### src/rtl/imm_pkg.sv
// Shared definitions for the immediate-extension stage: mode encodings,
// SHAMT field location and the default 32-bit entry layout.
package imm_pkg;

  localparam int unsigned IMM_ZERO   = 0;
  localparam int unsigned IMM_SIGN   = 1;
  localparam int unsigned IMM_LUI    = 2;
  localparam int unsigned IMM_SHAMT  = 3;
  localparam int unsigned IMM_BRANCH = 4;

  localparam int unsigned SHAMT_LO = 6;
  localparam int unsigned SHAMT_HI = 10;

  localparam int unsigned DEF_DATA_WIDTH = 32;

  typedef struct packed {
    logic [DEF_DATA_WIDTH-1:0] imm_out;
    logic [DEF_DATA_WIDTH-1:0] br_target;
    logic                      illegal;
  } imm_entry_t;

endpackage

### src/rtl/imm_ext_stage_if.sv
// Decode-side and EX-side handshake/data signals of the immediate-extension stage.
interface imm_ext_stage_if #(
  parameter int unsigned DATA_WIDTH = 32,
  parameter int unsigned IMM_WIDTH  = 16,
  parameter int unsigned MODE_WIDTH = 3
);
  logic                  in_valid;
  logic                  in_ready;
  logic [IMM_WIDTH-1:0]  imm;
  logic [MODE_WIDTH-1:0] mode;
  logic [DATA_WIDTH-1:0] pc_plus4;
  logic                  out_valid;
  logic                  out_ready;
  logic [DATA_WIDTH-1:0] imm_out;
  logic [DATA_WIDTH-1:0] br_target;
  logic                  illegal_mode;

  modport master (
    output in_valid, imm, mode, pc_plus4, out_ready,
    input  in_ready, out_valid, imm_out, br_target, illegal_mode
  );

  modport slave (
    input  in_valid, imm, mode, pc_plus4, out_ready,
    output in_ready, out_valid, imm_out, br_target, illegal_mode
  );
endinterface

### src/rtl/imm_ext_core.sv
// Combinational extender: turns a raw immediate, mode and PC+4 into one
// pipeline entry (extended value, branch target, reserved-mode flag).
module imm_ext_core
  import imm_pkg::*;
#(
  parameter int unsigned DATA_WIDTH = 32,
  parameter int unsigned IMM_WIDTH  = 16,
  parameter int unsigned MODE_WIDTH = 3,
  parameter type         entry_t    = imm_entry_t
) (
  input  logic [IMM_WIDTH-1:0]  imm,
  input  logic [MODE_WIDTH-1:0] mode,
  input  logic [DATA_WIDTH-1:0] pc_plus4,
  output entry_t                entry
);

  localparam int unsigned PAD = DATA_WIDTH - IMM_WIDTH;
  localparam int unsigned SHAMT_W = SHAMT_HI - SHAMT_LO + 1;

  logic [DATA_WIDTH-1:0] signExt;
  logic [DATA_WIDTH-1:0] ext;
  logic                  isBranch;
  logic                  illegal;

  assign signExt = {{PAD{imm[IMM_WIDTH-1]}}, imm};

  always_comb begin
    ext      = '0;
    illegal  = 1'b0;
    isBranch = 1'b0;
    case (mode)
      MODE_WIDTH'(IMM_ZERO):   ext = {{PAD{1'b0}}, imm};
      MODE_WIDTH'(IMM_SIGN):   ext = signExt;
      MODE_WIDTH'(IMM_LUI):    ext = {imm, {PAD{1'b0}}};
      MODE_WIDTH'(IMM_SHAMT):  ext = {{(DATA_WIDTH-SHAMT_W){1'b0}}, imm[SHAMT_HI:SHAMT_LO]};
      MODE_WIDTH'(IMM_BRANCH): begin
        // Word offset: the top two sign bits fall off, the bottom two become zero.
        ext      = {signExt[DATA_WIDTH-3:0], 2'b00};
        isBranch = 1'b1;
      end
      default:                 illegal = 1'b1;
    endcase
  end

  always_comb begin
    entry           = '0;
    entry.imm_out   = ext;
    entry.br_target = isBranch ? pc_plus4 + ext : pc_plus4;
    entry.illegal   = illegal;
  end

endmodule

### src/rtl/imm_ext_stage.sv
// Registered immediate-extension stage: extender core feeding a 2-entry skid
// buffer so ID keeps issuing for one cycle after EX stalls.
module imm_ext_stage
  import imm_pkg::*;
#(
  parameter int unsigned DATA_WIDTH = 32,
  parameter int unsigned IMM_WIDTH  = 16,
  parameter int unsigned MODE_WIDTH = 3
) (
  input  logic             clk,
  input  logic             reset,
  input  logic             flush,
  imm_ext_stage_if.slave   bus
);

  typedef struct packed {
    logic [DATA_WIDTH-1:0] imm_out;
    logic [DATA_WIDTH-1:0] br_target;
    logic                  illegal;
  } entry_t;

  entry_t coreEntry;
  entry_t mainQ;
  entry_t skidQ;
  logic   mainV;
  logic   skidV;
  logic   accept;
  logic   drain;

  imm_ext_core #(
    .DATA_WIDTH (DATA_WIDTH),
    .IMM_WIDTH  (IMM_WIDTH),
    .MODE_WIDTH (MODE_WIDTH),
    .entry_t    (entry_t)
  ) uCore (
    .imm      (bus.imm),
    .mode     (bus.mode),
    .pc_plus4 (bus.pc_plus4),
    .entry    (coreEntry)
  );

  // Ready depends only on skid occupancy, so out_ready never reaches in_ready.
  assign accept = bus.in_valid & ~skidV;
  assign drain  = mainV & bus.out_ready;

  always_ff @(posedge clk or posedge reset) begin
    if (reset) begin
      mainV <= 1'b0;
      skidV <= 1'b0;
      mainQ <= '0;
      skidQ <= '0;
    end else if (flush) begin
      mainV <= 1'b0;
      skidV <= 1'b0;
    end else if (!mainV || drain) begin
      if (skidV) begin
        mainQ <= skidQ;
        mainV <= 1'b1;
        skidV <= 1'b0;
      end else if (accept) begin
        mainQ <= coreEntry;
        mainV <= 1'b1;
      end else begin
        mainV <= 1'b0;
      end
    end else if (accept) begin
      skidQ <= coreEntry;
      skidV <= 1'b1;
    end
  end

  assign bus.in_ready     = ~skidV;
  assign bus.out_valid    = mainV;
  assign bus.imm_out      = mainQ.imm_out;
  assign bus.br_target    = mainQ.br_target;
  assign bus.illegal_mode = mainQ.illegal;

endmodule

### src/flat_wrapper.sv
// flat-port wrapper written by rule: the top's interface ports become plain ports
module imm_ext_stage_flat import imm_pkg::*;
#(
  parameter int unsigned DATA_WIDTH = 32,
  parameter int unsigned IMM_WIDTH  = 16,
  parameter int unsigned MODE_WIDTH = 3
)
  (clk, reset, flush, bus_in_valid, bus_imm, bus_mode, bus_pc_plus4, bus_out_ready, bus_in_ready, bus_out_valid, bus_imm_out, bus_br_target, bus_illegal_mode);
  imm_ext_stage_if #(.DATA_WIDTH(DATA_WIDTH), .IMM_WIDTH(IMM_WIDTH), .MODE_WIDTH(MODE_WIDTH)) bus_i ();
  input  logic clk;
  input  logic reset;
  input  logic flush;
  input wire logic [$bits(bus_i.in_valid)-1:0] bus_in_valid;
  input wire logic [$bits(bus_i.imm)-1:0] bus_imm;
  input wire logic [$bits(bus_i.mode)-1:0] bus_mode;
  input wire logic [$bits(bus_i.pc_plus4)-1:0] bus_pc_plus4;
  input wire logic [$bits(bus_i.out_ready)-1:0] bus_out_ready;
  output wire logic [$bits(bus_i.in_ready)-1:0] bus_in_ready;
  output wire logic [$bits(bus_i.out_valid)-1:0] bus_out_valid;
  output wire logic [$bits(bus_i.imm_out)-1:0] bus_imm_out;
  output wire logic [$bits(bus_i.br_target)-1:0] bus_br_target;
  output wire logic [$bits(bus_i.illegal_mode)-1:0] bus_illegal_mode;
  assign bus_i.in_valid = bus_in_valid;
  assign bus_i.imm = bus_imm;
  assign bus_i.mode = bus_mode;
  assign bus_i.pc_plus4 = bus_pc_plus4;
  assign bus_i.out_ready = bus_out_ready;
  assign bus_in_ready = bus_i.in_ready;
  assign bus_out_valid = bus_i.out_valid;
  assign bus_imm_out = bus_i.imm_out;
  assign bus_br_target = bus_i.br_target;
  assign bus_illegal_mode = bus_i.illegal_mode;
  imm_ext_stage #(.DATA_WIDTH(DATA_WIDTH), .IMM_WIDTH(IMM_WIDTH), .MODE_WIDTH(MODE_WIDTH)) u_core (.clk(clk), .reset(reset), .flush(flush), .bus(bus_i));
endmodule
### config.mk
export PLATFORM = ihp-sg13g2
export DESIGN_NAME = imm_ext_stage_flat
export DESIGN_NICKNAME = d
export VERILOG_FILES = /design/src/rtl/imm_pkg.sv /design/src/rtl/imm_ext_stage_if.sv /design/src/rtl/imm_ext_core.sv /design/src/rtl/imm_ext_stage.sv /design/src/flat_wrapper.sv
export SDC_FILE = /design/constraint.sdc
export NUM_CORES = 1
export LEC_CHECK = 0
export BUFFER_PORTS_ARGS = -buffer_cell sg13g2_buf_4
export CORE_MARGIN = 22
export CORE_UTILIZATION = 25
export DETAILED_ROUTE_END_ITERATION = 7
export PLACE_DENSITY_LB_ADDON = 0.08
export SYNTH_ARGS = -nofsm -noshare
export SYNTH_HDL_FRONTEND = slang
export SYNTH_SLANG_ARGS = --single-unit
### constraint.sdc
create_clock -name clk -period 4.5 [get_ports clk]
set_clock_uncertainty 0.05 [all_clocks]
set_input_delay 0.225 -clock clk [delete_from_list [all_inputs] [get_ports clk]]
set_output_delay 0.225 -clock clk [all_outputs]
set_load 0.1 [all_outputs]
### ihp-sg13g2_excerpts/config.mk
# From ihp-sg13g2/config.mk (excerpt)
# A value set with ?= is a default, which the design's own settings replace.
export DONT_USE_CELLS += \
sg13g2_lgcp_1 \
sg13g2_sighold \
sg13g2_slgcp_1 \
sg13g2_dfrbp_2
export IO_PLACER_V ?= Metal2
export IO_PLACER_H ?= Metal3
export CORE_MARGIN ?= 17.5
export PLACE_DENSITY ?= 0.65
export MIN_ROUTING_LAYER    ?= Metal2
export MAX_ROUTING_LAYER    ?= Metal5
### ihp-sg13g2_excerpts/tech.lef
# From ihp-sg13g2/lef/sg13g2_tech.lef (excerpt)
LAYER Metal1
  TYPE ROUTING ;
  DIRECTION HORIZONTAL ;
  PITCH 0.42 ;
  WIDTH 0.16 ;
END Metal1
LAYER Metal2
  TYPE ROUTING ;
  DIRECTION VERTICAL ;
  PITCH 0.48 ;
  WIDTH 0.20 ;
END Metal2
LAYER Metal3
  TYPE ROUTING ;
  DIRECTION HORIZONTAL ;
  PITCH 0.42 ;
  WIDTH 0.20 ;
END Metal3
LAYER Metal4
  TYPE ROUTING ;
  DIRECTION VERTICAL ;
  PITCH 0.48 ;
  WIDTH 0.20 ;
END Metal4
LAYER Metal5
  TYPE ROUTING ;
  DIRECTION HORIZONTAL ;
  PITCH 0.42 ;
  WIDTH 0.20 ;
END Metal5
# From ihp-sg13g2/lef/sg13g2_stdcell.lef (excerpt)
SITE CoreSite
  CLASS CORE ;
  SIZE 0.48 BY 3.78 ;
END CoreSite
### ihp-sg13g2_excerpts/setRC.tcl
# From ihp-sg13g2/setRC.tcl (excerpt)
# kohm/um and pF/um, for estimates until the routed wires are extracted.
set_layer_rc -layer Metal2 -resistance 2.53519E-03 -capacitance 1.69121E-04
set_layer_rc -layer Metal3 -resistance 1.54329E-03 -capacitance 1.82832E-04
set_layer_rc -layer Metal4 -resistance 6.31424E-04 -capacitance 1.66454E-04
set_layer_rc -layer Metal5 -resistance 6.84051E-04 -capacitance 8.57431E-05
set_wire_rc -signal -resistance 2.07259E-03 -capacitance 1.73072E-04
set_wire_rc -clock -resistance 2.48603E-03 -capacitance 1.44812E-04
### ihp-sg13g2_excerpts/cells.lib
/* Excerpt of the cell library that the flow read, with its values unchanged. Cells: for some kinds
   of gate, the type with the most total area after synthesis of run 1. Some cells of the worst
   setup path after layout of run 1 are included. Some of that path's arcs have their delay table,
   with only the index points near the path's slews and loads. Of an arc's conditions, only those
   that set its delay on the path are kept. Further tables are examples, with their first few index
   points only. Everything else is left out. */
/* ihp-sg13g2/lib/sg13g2_stdcell_typ_1p20V_25C.lib */
library (sg13g2_stdcell_typ_1p20V_25C) {
  delay_model : table_lookup;
  capacitive_load_unit (1,pf);
  leakage_power_unit : "1pW";
  time_unit : "1ns";
  voltage_unit : "1V";
  nom_temperature : 25;
  nom_voltage : 1.2;
  operating_conditions (sg13g2_stdcell_typ_1p20V_25C) {
    process : 1;
    temperature : 25;
    voltage : 1.2;
  }
  lu_table_template (TIMING_DELAY_7x7ds1) {
    variable_1 : input_net_transition;
    variable_2 : total_output_net_capacitance;
  }
  power_lut_template (passive_POWER_7x1ds1) {
    variable_1 : input_transition_time;
  }
  cell (sg13g2_a21o_1) {
    area : 12.7008;
    pin (X) {
      direction : "output";
      function : "((A1*A2)+B1)";
      timing () {
        related_pin : "A2";
        timing_sense : positive_unate;
        timing_type : combinational;
        when : "!B1";
        cell_fall (TIMING_DELAY_7x7ds1) {
          index_1 ("0.0186, 0.0966");
          index_2 ("0.039, 0.0648");
          values ( \
            "0.201213, 0.259171", \
            "0.23306, 0.291116" \
          );
        }
      }
    }
    pin (A1) {
      direction : "input";
      capacitance : 0.00271758;
      rise_capacitance : 0.00270998;
      fall_capacitance : 0.00272519;
    }
    pin (A2) {
      direction : "input";
      capacitance : 0.00280734;
      rise_capacitance : 0.00285139;
      fall_capacitance : 0.00276328;
    }
    pin (B1) {
      direction : "input";
      capacitance : 0.00263163;
      rise_capacitance : 0.00269596;
      fall_capacitance : 0.00256731;
    }
  }
  cell (sg13g2_a21oi_1) {
    area : 9.072;
    cell_leakage_power : 114.477;
    pin (Y) {
      direction : "output";
      function : "!((A1*A2)+B1)";
    }
    pin (A1) {
      direction : "input";
      capacitance : 0.00301392;
      rise_capacitance : 0.00298592;
      fall_capacitance : 0.00304192;
    }
    pin (A2) {
      direction : "input";
      capacitance : 0.00304949;
      rise_capacitance : 0.00309582;
      fall_capacitance : 0.00300316;
    }
    pin (B1) {
      direction : "input";
      capacitance : 0.00287829;
      rise_capacitance : 0.0029488;
      fall_capacitance : 0.00280779;
    }
  }
  cell (sg13g2_and3_1) {
    area : 12.7008;
    pin (X) {
      direction : "output";
      function : "(A*B*C)";
      timing () {
        related_pin : "B";
        timing_sense : positive_unate;
        timing_type : combinational;
        cell_fall (TIMING_DELAY_7x7ds1) {
          index_1 ("0.0966, 0.174");
          index_2 ("0.0234, 0.039");
          values ( \
            "0.161188, 0.196473", \
            "0.187159, 0.222501" \
          );
        }
      }
    }
    pin (A) {
      direction : "input";
      capacitance : 0.00253572;
      rise_capacitance : 0.0025286;
      fall_capacitance : 0.00254283;
    }
    pin (B) {
      direction : "input";
      capacitance : 0.00251441;
      rise_capacitance : 0.00255653;
      fall_capacitance : 0.00247229;
    }
    pin (C) {
      direction : "input";
      capacitance : 0.00252248;
      rise_capacitance : 0.00257661;
      fall_capacitance : 0.00246835;
    }
  }
  cell (sg13g2_buf_4) {
    area : 14.5152;
    pin (X) {
      direction : "output";
      function : "A";
      timing () {
        related_pin : "A";
        timing_sense : positive_unate;
        timing_type : combinational;
        cell_rise (TIMING_DELAY_7x7ds1) {
          index_1 ("0.0186, 0.0966");
          index_2 ("0.001, 0.0936, 0.156");
          values ( \
            "0.0708627, 0.146472, 0.190494", \
            "0.112562, 0.189354, 0.233147" \
          );
        }
      }
    }
    pin (A) {
      direction : "input";
      capacitance : 0.00370215;
      rise_capacitance : 0.0038592;
      fall_capacitance : 0.00354511;
    }
  }
  cell (sg13g2_dfrbpq_1) {
    area : 48.9888;
    cell_leakage_power : 510.516;
    pin (Q) {
      direction : "output";
      function : "IQ";
    }
    pin (CLK) {
      direction : "input";
      capacitance : 0.00276968;
      rise_capacitance : 0.00296935;
      fall_capacitance : 0.00253673;
      internal_power () {
        rise_power (passive_POWER_7x1ds1) {
          index_1 ("0.0186, 0.0966");
          values ( \
            "0.0110468, 0.0106605" \
          );
        }
      }
    }
    pin (D) {
      direction : "input";
      capacitance : 0.00141962;
      rise_capacitance : 0.00140953;
      fall_capacitance : 0.00142972;
    }
    pin (RESET_B) {
      direction : "input";
      capacitance : 0.00508666;
      rise_capacitance : 0.00509659;
      fall_capacitance : 0.00507838;
    }
    ff (IQ,IQN) {
      clear : "RESET_B'";
      clocked_on : "CLK";
      next_state : "D";
    }
  }
  cell (sg13g2_mux2_2) {
    area : 19.9584;
    pin (X) {
      direction : "output";
      function : "(!S*A0)+(S*A1)";
      timing () {
        related_pin : "S";
        timing_sense : negative_unate;
        timing_type : combinational;
        when : "(A0 * !A1)";
        cell_fall (TIMING_DELAY_7x7ds1) {
          index_1 ("0.0966, 0.174");
          index_2 ("0.001, 0.0468, 0.078");
          values ( \
            "0.193317, 0.272163, 0.310003", \
            "0.214624, 0.293276, 0.331283" \
          );
        }
      }
    }
    pin (A0) {
      direction : "input";
      capacitance : 0.00277208;
      rise_capacitance : 0.00281155;
      fall_capacitance : 0.0027326;
    }
    pin (A1) {
      direction : "input";
      capacitance : 0.00287527;
      rise_capacitance : 0.00291488;
      fall_capacitance : 0.00283566;
    }
    pin (S) {
      direction : "input";
      capacitance : 0.00504218;
      rise_capacitance : 0.0050886;
      fall_capacitance : 0.00499575;
    }
  }
  cell (sg13g2_nand2_1) {
    area : 7.2576;
    cell_leakage_power : 81.2456;
    pin (Y) {
      direction : "output";
      function : "!(A*B)";
    }
    pin (A) {
      direction : "input";
      capacitance : 0.00288593;
      rise_capacitance : 0.00292764;
      fall_capacitance : 0.00284422;
    }
    pin (B) {
      direction : "input";
      capacitance : 0.00297812;
      rise_capacitance : 0.00309603;
      fall_capacitance : 0.0028602;
    }
  }
  cell (sg13g2_nor2_1) {
    area : 7.2576;
    cell_leakage_power : 82.9235;
    pin (Y) {
      direction : "output";
      function : "!(A+B)";
    }
    pin (A) {
      direction : "input";
      capacitance : 0.00304068;
      rise_capacitance : 0.00301218;
      fall_capacitance : 0.00306918;
    }
    pin (B) {
      direction : "input";
      capacitance : 0.00291906;
      rise_capacitance : 0.00299277;
      fall_capacitance : 0.00284534;
    }
  }
  cell (sg13g2_nor3_1) {
    area : 9.072;
    pin (Y) {
      direction : "output";
      function : "!(A+B+C)";
      timing () {
        related_pin : "B";
        timing_sense : negative_unate;
        timing_type : combinational;
        cell_fall (TIMING_DELAY_7x7ds1) {
          index_1 ("0.0966, 0.174, 0.3294");
          index_2 ("0.001, 0.0234");
          values ( \
            "0.0555303, 0.123415", \
            "0.071386, 0.158705", \
            "0.0924749, 0.211859" \
          );
        }
      }
    }
    pin (A) {
      direction : "input";
      capacitance : 0.00301098;
      rise_capacitance : 0.00297013;
      fall_capacitance : 0.00305182;
    }
    pin (B) {
      direction : "input";
      capacitance : 0.00302226;
      rise_capacitance : 0.00301265;
      fall_capacitance : 0.00303188;
    }
    pin (C) {
      direction : "input";
      capacitance : 0.00289876;
      rise_capacitance : 0.00297618;
      fall_capacitance : 0.00282134;
    }
  }
  cell (sg13g2_o21ai_1) {
    area : 9.072;
    cell_leakage_power : 126.64;
    pin (Y) {
      direction : "output";
      function : "!((A1+A2)*B1)";
    }
    pin (A1) {
      direction : "input";
      capacitance : 0.00337155;
      rise_capacitance : 0.00346418;
      fall_capacitance : 0.00327892;
    }
    pin (A2) {
      direction : "input";
      capacitance : 0.0033406;
      rise_capacitance : 0.00352754;
      fall_capacitance : 0.00315366;
    }
    pin (B1) {
      direction : "input";
      capacitance : 0.00320963;
      rise_capacitance : 0.00329962;
      fall_capacitance : 0.00311964;
    }
  }
  cell (sg13g2_or4_1) {
    area : 14.5152;
    pin (X) {
      direction : "output";
      function : "(A+B+C+D)";
      timing () {
        related_pin : "C";
        timing_sense : positive_unate;
        timing_type : combinational;
        cell_fall (TIMING_DELAY_7x7ds1) {
          index_1 ("0.0186, 0.0966, 0.174");
          index_2 ("0.001, 0.0234");
          values ( \
            "0.166238, 0.252877", \
            "0.191865, 0.279143", \
            "0.213231, 0.301363" \
          );
        }
      }
    }
    pin (A) {
      direction : "input";
      capacitance : 0.00258785;
      rise_capacitance : 0.00260102;
      fall_capacitance : 0.00257468;
    }
    pin (B) {
      direction : "input";
      capacitance : 0.00249715;
      rise_capacitance : 0.00253225;
      fall_capacitance : 0.00246206;
    }
    pin (C) {
      direction : "input";
      capacitance : 0.00246439;
      rise_capacitance : 0.00251537;
      fall_capacitance : 0.00241342;
    }
    pin (D) {
      direction : "input";
      capacitance : 0.00238229;
      rise_capacitance : 0.00248657;
      fall_capacitance : 0.00227801;
    }
  }
}
Word-level counts from Yosys, hierarchy flattened --
Cells that the tools add are included.
Storage, ports and cells: logic and storage cells 40, memory bits (read-only) 0, memory bits (writable) 0, memories kept 0, output and inout bits 67, bits in latches 0, input bits 56, bits in registers 132
Operators by class: mux-type cells 13, $lt $le $gt $ge 0, multipliers 0, shifts and indexed selects 0, equal/unequal tests 4, div/mod/pow operators 0, bitwise logic cells 5, $add $sub $neg 1, reduce and logical (&&, ||, !) cells 9
Operators by type and width (count):
- one-hot mux 32 bit (5 select lines) | 1
- 2-to-1 mux 65 bit | 2
- adder 32 bit | 1
- 2-to-1 mux 32 bit | 1
- 2-to-1 mux 1 bit | 9
- == test 3 x 2 -> 1 bit, second input constant | 2
- AND reduction 3 bit | 2
- OR reduction 5 bit | 1
- nonzero test 2 bit | 2
- == test 3 x 1 -> 1 bit, second input constant | 1
- == test 3 bit, second input constant | 1
- zero test 3 bit | 1
- NOT 1 bit | 3
- nonzero test 3 bit | 1
- AND 1 bit | 2
- zero test 1 bit | 1
- logical OR 1 bit | 1

Longest topological paths before layout --
Gate-level depths: netlist of run 1.
word-level depth 6, gate-level depth with buffers 21, mapped depth without buffers 15

Cells and area by module --
A second synthesis of run 1 with hierarchy kept.
Second synthesis, totals: cells, all modules 773, area, all modules 14718.0 µm²
By module, submodules not included:
- imm_ext_stage | seq. area each 6466.5 µm², times used 1, area an instance 10478.2 µm², cells an instance 359
- imm_ext_core | seq. area each 0.0 µm², times used 1, area an instance 4239.9 µm², cells an instance 414

Worst setup path after synthesis of run 1 --
No wires, ideal clock.
path kind input to register, from in bus_mode[2], to reg u_core.mainQ, in the netlist u_core.bus.br_target[29], arrival 2387 ps, library setup time 121 ps, buffers on the path 4, stages on the path 19, slack 1942 ps, required time 4329 ps, cells stage by stage buf_8 > nand3b_1 > a21o_1 > buf_8 > xor2_1 > or4_1 > or4_1 > nor3_2 > o21ai_1 > and3_1 > buf_4 > and2_1 > o21ai_1 > buf_2 > nor3_1 > nor3_2 > mux2_2 > or4_1 > nand4_1
On the way: longest elaborated chain between the ends 6, elaborated cells on any way between the ends 11, classes of those cells add/sub (1); eq/ne (4); mux (5); reduce/logical (1)
Ends and longest elaborated chain:
- from (decl) | RTL line flat_wrapper.sv:15 | input wire logic [$bits(bus_i.mode)-1:0] bus_mode;
- == test 3 bit, or another cell as far along | RTL line imm_ext_core.sv:31 | case (mode)
- one-hot mux 32 bit (5 select lines) | RTL line imm_ext_core.sv:31
- adder 32 bit | RTL line imm_ext_core.sv:48 | entry.br_target = isBranch ? pc_plus4 + ext : pc_plus4;
- 2-to-1 mux 32 bit * | RTL line imm_ext_core.sv:48
- 2-to-1 mux 65 bit * | RTL line imm_ext_stage.sv:60 | end else if (accept) begin
- 2-to-1 mux 65 bit * | RTL line imm_ext_stage.sv:56 | if (skidV) begin
- to (signal assigned) | RTL line imm_ext_stage.sv:57 | mainQ <= skidQ;
- to (signal assigned) | RTL line imm_ext_stage.sv:61 | mainQ <= coreEntry;
- to (decl) | RTL line imm_ext_stage.sv:23 | entry_t mainQ;
Mark *: on every way between the ends. The rest lies on a longest branch, timed or not. The select of a mux whose other input is x is not followed. A chain may end at the register's enable or synchronous reset.

Final worst setup path of run 1 --
Ends and elaborated chain as after synthesis.

Cells and area after synthesis of run 1, for the excerpt's cell types --
Instances and area:
- dfrbpq_1 | count 132, area 6466.5 µm²
- o21ai_1 | count 154, area 1397.1 µm²
- nand2_1 | count 160, area 1161.2 µm²
- a21oi_1 | count 82, area 743.9 µm²
- nor2_1 | count 79, area 573.4 µm²
- a21o_1 | count 18, area 228.6 µm²
- buf_4 | count 12, area 174.2 µm²
- nor3_1 | count 15, area 136.1 µm²
- or4_1 | count 9, area 130.6 µm²
- and3_1 | count 7, area 88.9 µm²
- mux2_2 | count 3, area 59.9 µm²
- other types (27) | count 345, area 3936.9 µm²
- all cells | count 1016, area 15097.3 µm²

Worst setup path after layout of run 1, arc by arc --
Extracted parasitics: loads include the wires, and delays are computed at the effective capacitance, not at the whole load.
Launch: path kind input to register, arrival at the input port 0.2250 ns
Arcs:
- buf_4 | pins A->X, transitions rise->rise, wire delay to the input 0.0001 ns, input transition 0.0002 ns, load 0.0138 pF, arc delay 0.0714 ns
- buf_1 | pins A->X, transitions rise->rise, wire delay to the input 0.0002 ns, input transition 0.0299 ns, load 0.0334 pF, arc delay 0.1476 ns
- buf_1 | pins A->X, transitions rise->rise, wire delay to the input 0.0008 ns, input transition 0.1416 ns, load 0.0410 pF, arc delay 0.2106 ns
- nand3b_1 | pins C->Y, transitions rise->fall, wire delay to the input 0.0002 ns, input transition 0.1725 ns, load 0.0070 pF, arc delay 0.1424 ns
- a21o_1 | pins A2->X, transitions fall->fall, wire delay to the input 0.0000 ns, input transition 0.0918 ns, load 0.0428 pF, arc delay 0.2392 ns
- xor2_1 | pins B->X, transitions fall->fall, wire delay to the input 0.0006 ns, input transition 0.1420 ns, load 0.0035 pF, arc delay 0.1316 ns
- or4_1 | pins B->X, transitions fall->fall, wire delay to the input 0.0000 ns, input transition 0.0692 ns, load 0.0100 pF, arc delay 0.2334 ns
- or4_1 | pins A->X, transitions fall->fall, wire delay to the input 0.0002 ns, input transition 0.0628 ns, load 0.0132 pF, arc delay 0.2484 ns
- nor3_2 | pins C->Y, transitions fall->rise, wire delay to the input 0.0001 ns, input transition 0.0742 ns, load 0.0142 pF, arc delay 0.1238 ns
- o21ai_1 | pins A1->Y, transitions rise->fall, wire delay to the input 0.0001 ns, input transition 0.1432 ns, load 0.0126 pF, arc delay 0.1406 ns
- and3_1 | pins B->X, transitions fall->fall, wire delay to the input 0.0001 ns, input transition 0.1002 ns, load 0.0301 pF, arc delay 0.1772 ns
- and2_1 | pins A->X, transitions fall->fall, wire delay to the input 0.0006 ns, input transition 0.1004 ns, load 0.0043 pF, arc delay 0.0994 ns
- o21ai_1 | pins A1->Y, transitions fall->rise, wire delay to the input 0.0000 ns, input transition 0.0261 ns, load 0.0288 pF, arc delay 0.2636 ns
- nor3_1 | pins B->Y, transitions rise->fall, wire delay to the input 0.0005 ns, input transition 0.3070 ns, load 0.0066 pF, arc delay 0.1179 ns
- nor3_2 | pins A->Y, transitions fall->rise, wire delay to the input 0.0001 ns, input transition 0.0813 ns, load 0.0133 pF, arc delay 0.1455 ns
- mux2_2 | pins S->X, transitions rise->fall, wire delay to the input 0.0001 ns, input transition 0.1188 ns, load 0.0163 pF, arc delay 0.2256 ns
- or4_1 | pins C->X, transitions fall->fall, wire delay to the input 0.0002 ns, input transition 0.0557 ns, load 0.0036 pF, arc delay 0.1886 ns
- nand4_1 | pins C->Y, transitions fall->rise, wire delay to the input 0.0000 ns, input transition 0.0437 ns, load 0.0023 pF, arc delay 0.0475 ns
End of the path: arrival 3.1836 ns, required time 4.6978 ns, slack 1.5142 ns

==> results of run 1 <==
[layout make-up]
type	instances	share of cell area [%]
clock buffers	49	8.26
clock inverters	4	0.120
inverters	27	0.817
multi-input cells	768	41.0
flip-flops and latches	132	35.5
repair buffers	229	14.3
[flip-flops by register name (all words and copies together) (netlist names)]
name,cells
u_core.bus.illegal_mode,1
u_core.bus.imm_out,32
u_core.skidV,1
u_core.skidQ,65
u_core.bus.br_target,32
u_core.bus.out_valid,1
[logic make-up (layout without fill, tap and decap cells)]
kind of cell / Yosys count / after routing / share of synthesized area [%]
AOI/OAI and AO/OA: 280 / 280 / 18.0
DFF: 132 / 132 / 42.8
and+or+nand+nor: 412 / 412 / 23.6
muxes: 23 / 23 / 2.80
xor gates and xnor gates: 53 / 53 / 5.10
buffers and inverters: 116 / 309 / 7.72
[cells in the final DEF, fill, tap and decap left out, types with 11 or more instances in the layout]
cell      instances
a21o_1           18
a21oi_1          82
a21oi_2          11
and2_1           23
buf_1           101
buf_16           16
buf_4           122
buf_8            33
dfrbpq_1        132
inv_1            30
mux2_1           20
nand2_1         160
nand2b_1         28
nand3_1          28
nand3b_1         17
nand4_1          14
nor2_1           79
nor2b_1          12
nor3_1           15
o21ai_1         154
xnor2_1          37
xor2_1           16
[metal layers]
metal	wire [um]	share of wire [%]	track usage (%)	vias to the layer above
Metal1	-	-	-	3937
Metal2	19700	49	14.4	3459
Metal3	19700	49	11.4	84
Metal4	741	1.8	0	2
Metal5	6	0.015	0	-
[worst min path at each step]
| stage | endpoint | cells past startpoint | slack, ns | start |
|---|---|---|---|---|
| 2_1_floorplan | u_core.skidQ[25] | 2 | 0.21 | u_core.skidQ[25] |
| 3_3_place_gp | u_core.skidQ[63] | 2 | 0.22 | u_core.skidQ[63] |
| 3_5_place_dp | u_core.skidQ[59] | 2 | 0.23 | u_core.skidQ[59] |
| 4_1_cts | u_core.skidV | 3 | 0.00007 | bus_in_valid |
| 5_1_grt | u_core.skidV | 3 | 0.01 | bus_in_valid |
| 6_report | u_core.skidV | 3 | 0.04 | bus_in_valid |
[power groups by stage]
stage / clock (W) / combinational (W) / sequential, W
3_5_place_dp: 0 / 0.000792 / 0.00192
5_1_grt: 0.00161 / 0.000849 / 0.00193
3_3_place_gp: 0 / 0.000792 / 0.00192
2_1_floorplan: 0 / 0.000279 / 0.00221
4_1_cts: 0.00155 / 0.000797 / 0.00191
6_report: 0.00153 / 0.000785 / 0.00191
[critical path, delay by kind of cell]
family	cells	cell delay, ns
compound gates	3	0.64
xor+xnor	1	0.13
buf+inv	3	0.43
mux	1	0.23
simple gates	10	1.53
[through the flow]
step / area, um^2 / instances
after floorplan: 15100 / 1016
after global placement: 16600 / 1150
after detailed placement: 16600 / 1150
after CTS: 18200 / 1208
after global routing: 18200 / 1209
final: 18200 / 1209
==> metrics.cfg, run 1 <==
[critical_path]
path_class=in -> reg
cp-endpoint=u_core.bus.br_target[29]
crit_slowest_cell=o21ai_1
critPathMaxFanout=8
crit_chain=buf_4, buf_1, buf_1, nand3b_1, a21o_1, xor2_1, or4_1, or4_1, nor3_2, o21ai_1, and3_1, and2_1, o21ai_1, nor3_1, nor3_2, mux2_2, or4_1, nand4_1
crit_path_frequent_cell=or4_1
worstPathArrival_ns=3.18
r2r-start=u_core.skidV
reg2reg_to=u_core.bus.imm_out[9]
ff2ff_setup_slack_ns=2.70
reg2reg_depth=10
required_ns=4.70
startpoint=bus_mode[2]
crit_path_end_kind=register
slowest_delay_ns=0.26
critPathLaunchType=input port

[place]
dpl.hpwl_um=32300
post-place-ws_ns=1.18
gp_congestion=0.512
io_buffers=122

[logic_synthesis]
avgSynthCellArea_um2=14.9
synth_commonest_cells=nand2_1 (160), o21ai_1 (154), dfrbpq_1 (132)
synth.cell_area_mm2=0.0151
dominantRegCellSynth=dfrbpq_1
yosysMostFrequentCell=nand2_1
ys_seq_area_share_pct=42.8
synth_seq_cells=132
syn_nets=1072
synth_top_area_share_pct=42.8
netlist_top_cells_area=dfrbpq_1 (43%), o21ai_1 (9.3%), nand2_1 (7.7%), a21oi_1 (4.9%), nor2_1 (3.8%)
synth.distinct_cells=38
netlist.top_cell.by_area=dfrbpq_1
synth_cells=1016
yosys_warnings=1

[clock_network]
cts.clk_slew.worst_paths_ns=0.03
cts_buffers=49
cts_hold_buf=5
cts_tree=done
clock_latency_ns=0.38
clock_path_buffers=3
cts.sink_count=132
cts_htree_levels=5
postCtsSetupBuffers=0
clockRootBuffer=buf_8
ctsResizeCount=0

[floorplanning]
taps=0
io_pins=123
core-area_mm2=0.0593
initial_core_util_pct=25.4
die_h_um=290
die_area_mm2=0.0840
rows=64
die_w_um=290

[global_route]
grt_overflow_total=0
antenna_found_initial=0
grt_pass1_wl_um=59600
grt_max_degree=17
groute.usage.overall_pct=6.37
grt_pass1_vias=7923

[sta]
drv_fanout=1
max_freq_ghz=0.335
rsz0062_at_grt=no
setup-tns-final_ns=0
hold_viol_final=0
whs_ns=0.0431
fin_crit_sh_pct=66.4
maxSlewHeadroom_pct=84.1
post-route-worst-setup-slack_ns=1.51
min_period_ns=2.99
worst_pin_slew_ns=0.399
slew_violations=0
setup_violations=0

[power]
p_switching_w=0.00108
p_leak_nw=2680
vdd_drop_max_mv=6.83
sw_frac_of_total_pct=25.5
p_seq_share_pct=45.2
p_int_w=0.00314
powerDensity_mw_per_mm2=232
clkPwrFrac_pct=36.2
combPwrFrac_pct=18.6
total_power_w=0.00422

[final_layout]
multiInputGateArea_mm2=0.00747
drive_gt1_share_pct=16.3
layout.nets=1263
fill_cells=3989
area_delta_synth_final_pct=20.6
final_util_pct=30.7
diodes=0
regArea_mm2=0.00647

[route]
drtPass1Iterations=4
routedWlPerCell_um=33.2
vias=7482
drc=0
viasPerCell=6.19
drtIter0Drc=308
drt-total-wl_um=40100
postRouteAntennaNets=0

[status]
status=finished with violations
violations=fanout limit

[hold_path]
hold_class=in -> reg

[job]
maxCapViolCount=0

No activity file was read; power rests on OpenSTA's default activity.
==> run 2: changes to the inputs <==
==> constraint.sdc (replaced) <==
create_clock -name clk -period 2.6 [get_ports clk]
set_clock_uncertainty 0.05 [all_clocks]
set_input_delay 0.13 -clock clk [delete_from_list [all_inputs] [get_ports clk]]
set_output_delay 0.13 -clock clk [all_outputs]
set_load 0.1 [all_outputs]
==> metrics.cfg, run 2 (same netlist as run 1, synthesis figures left out) <==
[status]
status=finished with violations
violations=fanout limit

[global_route]
grt_max_degree=17  ; unchanged
grt_pass1_wl_um=61300  ; +2.8%
groute.usage.overall_pct=6.54  ; +0.18 points
grt_overflow_total=0  ; unchanged
grtUsagemetal3_pct=11.6  ; +0.26 points
antenna_found_initial=0  ; unchanged
grt_busiest_layer=Metal2
grt_pass1_vias=8510  ; +7.4%
gr-usage-metal2_pct=14.8  ; +0.46 points
grt_use_metal4_pct=0  ; unchanged

[power]
p_switching_w=0.00186  ; +73%
powerDensity_mw_per_mm2=377  ; +63%
p_int_w=0.00550  ; +75%
combPwrFrac_pct=19.4  ; +0.8 points
vdd_drop_max_mv=3.95  ; -42%
clkPwrFrac_pct=35.6  ; -0.6 points
p_leak_nw=2600  ; -2.8%
sw_frac_of_total_pct=25.3  ; -0.23 points
p_seq_share_pct=45.0  ; -0.2 points

[route]
postRouteAntennaNets=0  ; unchanged
drc=0  ; unchanged
viasPerCell=5.87  ; -5.2%
drtIter0Drc=314  ; +1.9%
drtPass1Iterations=4  ; unchanged
routedWlPerCell_um=30.4  ; -8.5%
vias=7893  ; +5.5%
drt-total-wl_um=40900  ; +1.8%

[critical_path]
worstPathArrival_ns=2.53  ; -0.65 ns
ff2ff_setup_slack_ns=1.07  ; -1.63 ns
required_ns=2.81  ; -1.89 ns
path_class=in -> reg
r2r-start=u_core.skidV
crit_path_end_kind=register
reg2reg_depth=8  ; -2
critPathLaunchType=input port
reg2reg_to=u_core.bus.imm_out[9]
critPathMaxFanout=5  ; -3

[final_layout]
diodes=0  ; unchanged
largest_register_ffs=65  ; unchanged
layout_commonest_cell=buf_1
area_delta_synth_final_pct=29.2
fin_area_mm2=0.0195  ; +7.1%
mostFrequentLayoutCells=buf_1 (197), nand2_1 (160), o21ai_1 (154)
final_cells=1345  ; +11%
regMostFlops=u_core.skidQ
layout.nets=1399  ; +11%
drive_gt1_share_pct=16.2  ; -0.086 points

[sta]
min_period_ns=2.33
rsz0062_at_grt=no
setup-tns-final_ns=0  ; unchanged
fin_crit_sh_pct=89.4
max_freq_ghz=0.430
slew_violations=0  ; unchanged
maxSlewHeadroom_pct=88.5  ; +4.4 points
post-route-worst-setup-slack_ns=0.275  ; -1.24 ns
drv_fanout=1  ; unchanged
worst_pin_slew_ns=0.289  ; -0.110 ns
setup_violations=0  ; unchanged
hold_viol_final=0  ; unchanged

[job]
maxCapViolCount=0  ; unchanged

[clock_network]
cts_buffers=49  ; unchanged
cts.sink_count=132  ; unchanged
cts_htree_levels=5  ; unchanged
cts_hold_buf=25  ; +20
postCtsSetupBuffers=0  ; unchanged
cts.clk_slew.worst_paths_ns=0.03  ; about the same
clockRootBuffer=buf_8
cts_tree=done
clock_path_buffers=3  ; unchanged
ctsResizeCount=0  ; unchanged
clock_latency_ns=0.38  ; about the same

[floorplanning]
rows=64  ; unchanged
die_h_um=290  ; unchanged
io_pins=123  ; unchanged
die_area_mm2=0.0840  ; unchanged
core-area_mm2=0.0593  ; unchanged
taps=0  ; unchanged
die_w_um=290  ; unchanged
initial_core_util_pct=25.4  ; unchanged

[place]
gp_congestion=0.509  ; -0.61%
post-place-ws_ns=-0.104  ; -1.29 ns
dpl.hpwl_um=33400  ; +3.4%
io_buffers=122  ; unchanged
placed_cell_area_mm2=0.0175  ; +5.8%
dp_cells=1266  ; +10%

[hold_path]
hold_end=u_core.skidQ[12]
min_from=bus_pc_plus4[11]
hold_class=in -> reg
whs_path_depth=3  ; unchanged

[run 2: changes by cell type in the layout (fill, tap and decap cells not counted), sizes merged]
cell         change
buf            +116
dlygate4sd3     +20
[run 2: layer usage]
metal	routed length (um)	vias to the layer above
Metal5	0	-
Metal4	386	0
Metal3	20000	50
Metal2	20400	3622
Metal1	-	4221
[run 2: cell type report]
class                           count  area [um^2]
Clock buffer                       49         1500
Clock inverter                      4         21.8
Inverter                           27          151
Fill cell                        3977        39800
Sequential cell                   132         6470
Multi-Input combinational cell    768         7470
Timing Repair Buffer              365         3890
[run 2: stage by stage]
| step | utilization [%] | hold WS, ns | power (W) |
|---|---|---|---|
| after floorplan | - | 0.133 | 0.00430 |
| after global placement | 29.6 | 0.221 | 0.00475 |
| after detailed placement | 29.6 | 0.223 | 0.00475 |
| after CTS | 32.8 | 0.000181 | 0.00742 |
| after global routing | 32.9 | 0.0112 | 0.00765 |
| final | 32.9 | 0.0308 | 0.00736 |
[run 2: power by group through the flow]
stage | Clock (W) | Sequential [W] | Combinational (W)
2_1_floorplan | 0 | 0.00381 | 0.000483
5_1_grt | 0.00276 | 0.00333 | 0.00155
4_1_cts | 0.00266 | 0.00331 | 0.00145
3_5_place_dp | 0 | 0.00333 | 0.00142
6_report | 0.00262 | 0.00331 | 0.00143
3_3_place_gp | 0 | 0.00333 | 0.00142
[run 2: worst max path at each step]
stage | start | depth (start not counted) | slack, ns | end
global route | bus_mode[0] | 19 | 0.03 | u_core.bus.br_target[24]
detailed placement | bus_mode[2] | 17 | -0.10 | u_core.bus.br_target[24]
global placement | bus_mode[0] | 17 | -0.08 | u_core.bus.br_target[24]
finish | bus_pc_plus4[1] | 17 | 0.27 | u_core.bus.br_target[24]
floorplan | bus_mode[2] | 19 | 0.14 | u_core.bus.br_target[29]
CTS | bus_pc_plus4[1] | 17 | 0.29 | u_core.bus.br_target[24]
[run 2: critical path, stage by stage]
cell	delay (ns)
dlygate4sd3_1	0.36
buf_4	0.11
nor2b_1	0.10
o21ai_1	0.06
a21o_1	0.13
a22oi_1	0.12
a21oi_2	0.10
nor4_2	0.18
o21ai_1	0.13
and4_2	0.13
nor4_1	0.20
nor4_2	0.11
o21ai_1	0.15
a21oi_1	0.09
nand3b_1	0.17
or4_1	0.22
nand4_1	0.05
==> run 3: changes to the inputs <==
==> constraint.sdc (replaced) <==
create_clock -name clk -period 2.6 [get_ports clk]
set_clock_uncertainty 0.05 [all_clocks]
set_input_delay 0.39 -clock clk [delete_from_list [all_inputs] [get_ports clk]]
set_output_delay 0.39 -clock clk [all_outputs]
set_load 0.1 [all_outputs]
==> metrics.cfg, run 3 (same netlist as run 1, synthesis figures left out) <==
[global_route]
grt_pass1_vias=8582  ; +0.85%
grt_max_degree=17  ; unchanged
antenna_found_initial=0  ; unchanged
groute.usage.overall_pct=6.55  ; +0.0079 points
grt_overflow_total=0  ; unchanged
grt_pass1_wl_um=61600  ; +0.42%

[final_layout]
diodes=0  ; unchanged
regMostFlops=u_core.skidQ
drive_gt1_share_pct=18.3  ; +2.1 points
layout.nets=1465  ; +4.7%
mostFrequentLayoutCells=buf_1 (264), nand2_1 (159), o21ai_1 (154)
area_delta_synth_final_pct=32.5
layout_commonest_cell=buf_1
fill_cells=3998  ; +0.53%
final_cells=1411  ; +4.9%
multiInputGateArea_mm2=0.00755  ; +1.1%
regArea_mm2=0.00647  ; unchanged
largest_register_ffs=65  ; unchanged

[sta]
worst_pin_slew_ns=0.350  ; +0.0609 ns
post-route-worst-setup-slack_ns=0.00687  ; -0.268 ns
max_freq_ghz=0.386  ; -10%
slew_violations=0  ; unchanged
hold_viol_final=0  ; unchanged
drv_fanout=1  ; unchanged
min_period_ns=2.59  ; +0.268 ns
rsz0062_at_grt=yes
fin_crit_sh_pct=99.7  ; +10 points
maxSlewHeadroom_pct=86.0  ; -2.4 points
setup_violations=0  ; unchanged

[route]
vias=8148  ; +3.2%
wl_metal2_um=21000  ; +2.7%
routedWlPerCell_um=29.7  ; -2.2%
metal4_length_um=325  ; -16%
viasPerCell=5.77  ; -1.6%
drtPass1Iterations=4  ; unchanged
drt-total-wl_um=41900  ; +2.6%
wl_metal3_um=20600  ; +2.8%
routed.top_layer=Metal5
drc=0  ; unchanged
postRouteAntennaNets=0  ; unchanged
drtIter0Drc=331  ; +5.4%

[critical_path]
critPathMaxFanout=7  ; +2
crit_path_end_kind=register
path_class=in -> reg
worstPathArrival_ns=2.80  ; +0.27 ns
critPathLaunchType=input port
required_ns=2.80  ; about the same

[place]
dpl.hpwl_um=33800  ; +0.97%
post-place-ws_ns=-0.356  ; -0.252 ns
gp_congestion=0.504  ; -0.94%
dp_cells=1340  ; +5.8%
io_buffers=122  ; unchanged

[floorplanning]
taps=0  ; unchanged
die_w_um=290  ; unchanged
rows=64  ; unchanged
io_pins=123  ; unchanged
die_h_um=290  ; unchanged
core-area_mm2=0.0593  ; unchanged
die_area_mm2=0.0840  ; unchanged
initial_core_util_pct=25.4  ; unchanged

[clock_network]
cts_htree_levels=5  ; unchanged
cts.clk_slew.worst_paths_ns=0.03  ; about the same
clockRootBuffer=buf_8
cts_buffers=49  ; unchanged
clock_latency_ns=0.38  ; about the same
cts_tree=done
cts_hold_buf=0  ; -100%
clock_path_buffers=3  ; unchanged
cts.sink_count=132  ; unchanged

[job]
maxCapViolCount=0  ; unchanged

[power]
vdd_drop_max_mv=10.5  ; +170%
p_leak_nw=2570  ; -1.4%
total_power_w=0.00743  ; +1.0%
powerDensity_mw_per_mm2=371  ; -1.5%

[hold_path]
hold_class=in -> reg

[status]
status=finished with violations
violations=fanout limit

-- run 3: cell count changes in the layout (fill, tap and decap cells not counted), sizes merged --
cell | previous run | this run
buf | 388 | 480
dlygate4sd3 | 26 | 0
-- run 3: worst max-delay path, stage by stage --
cell and delay, ns:
buf_8 0.07, buf_8 0.08, nand2b_1 0.13, a21o_1 0.17, xnor2_1 0.13, or4_1 0.20, or4_1 0.26, nor4_2 0.13
o21ai_1 0.12, buf_1 0.10, and4_2 0.10, nor4_2 0.15, nor4_2 0.09, o21ai_1 0.15, buf_1 0.10, and2_1 0.08
mux2_2 0.20, a21o_1 0.12, nand4_1 0.04
-- run 3: routing by layer --
layer	global-route usage [%]	up-vias
Metal5	0	-
Metal4	0	2
Metal3	11.8	77
Metal2	14.7	3725
Metal1	-	4344
-- run 3: layout make-up --
type	count	area share [%]
multi-input cells	768	37.7
flip-flops and latches	132	32.3
repair buffers	431	21.6
clock buffers	49	7.52
inverters	27	0.753
clock inverters	4	0.109
-- run 3: metrics by stage --
| step | TNS (ns) | cell area (um^2) | util (%) | hold slack [ns] |
|---|---|---|---|---|
| 2_1_floorplan | -0.418 | 15100 | - | 0.213 |
| 3_3_place_gp | -6.82 | 18200 | 30.6 | 0.221 |
| 3_5_place_dp | -8.09 | 18200 | 30.6 | 0.226 |
| 4_1_cts | 0 | 19700 | 33.2 | 0.0774 |
| 5_1_grt | -1.09 | 20000 | 33.7 | 0.0530 |
| 6_report | 0 | 20000 | 33.7 | 0.106 |
-- run 3: worst paths after layout --
| path | endpoint | depth (start not counted) | startpoint | slack [ns] |
|---|---|---|---|---|
| max | u_core.bus.br_target[25] | 19 | bus_mode[2] | 0.007 |
| min | u_core.bus.out_valid | 2 | flush | 0.11 |
| max reg2reg | u_core.bus.imm_out[12] | 7 | u_core.skidV | 1.10 |
| min reg2reg | u_core.skidQ[17] | 2 | u_core.skidQ[17] | 0.23 |
| max in group asynchronous | u_core.bus.imm_out[9] | 5 | reset | 1.57 |
| min in group asynchronous | u_core.bus.br_target[30] | 3 | reset | 0.42 |
-- run 3: power by group --
part / switching [W] / total, W / internal, W
combinational: 0.000969 / 0.00146 / 0.000491
sequential: 0.000111 / 0.00331 / 0.00319
clock: 0.000836 / 0.00267 / 0.00183
-- run 3: timing repair --
item | in CTS | in global routing
gates resized for setup | 0 | 29
setup buffers | 0 | 19
setup endpoints to repair | 0 | 23
endpoints found under the hold margin | 0 | 0
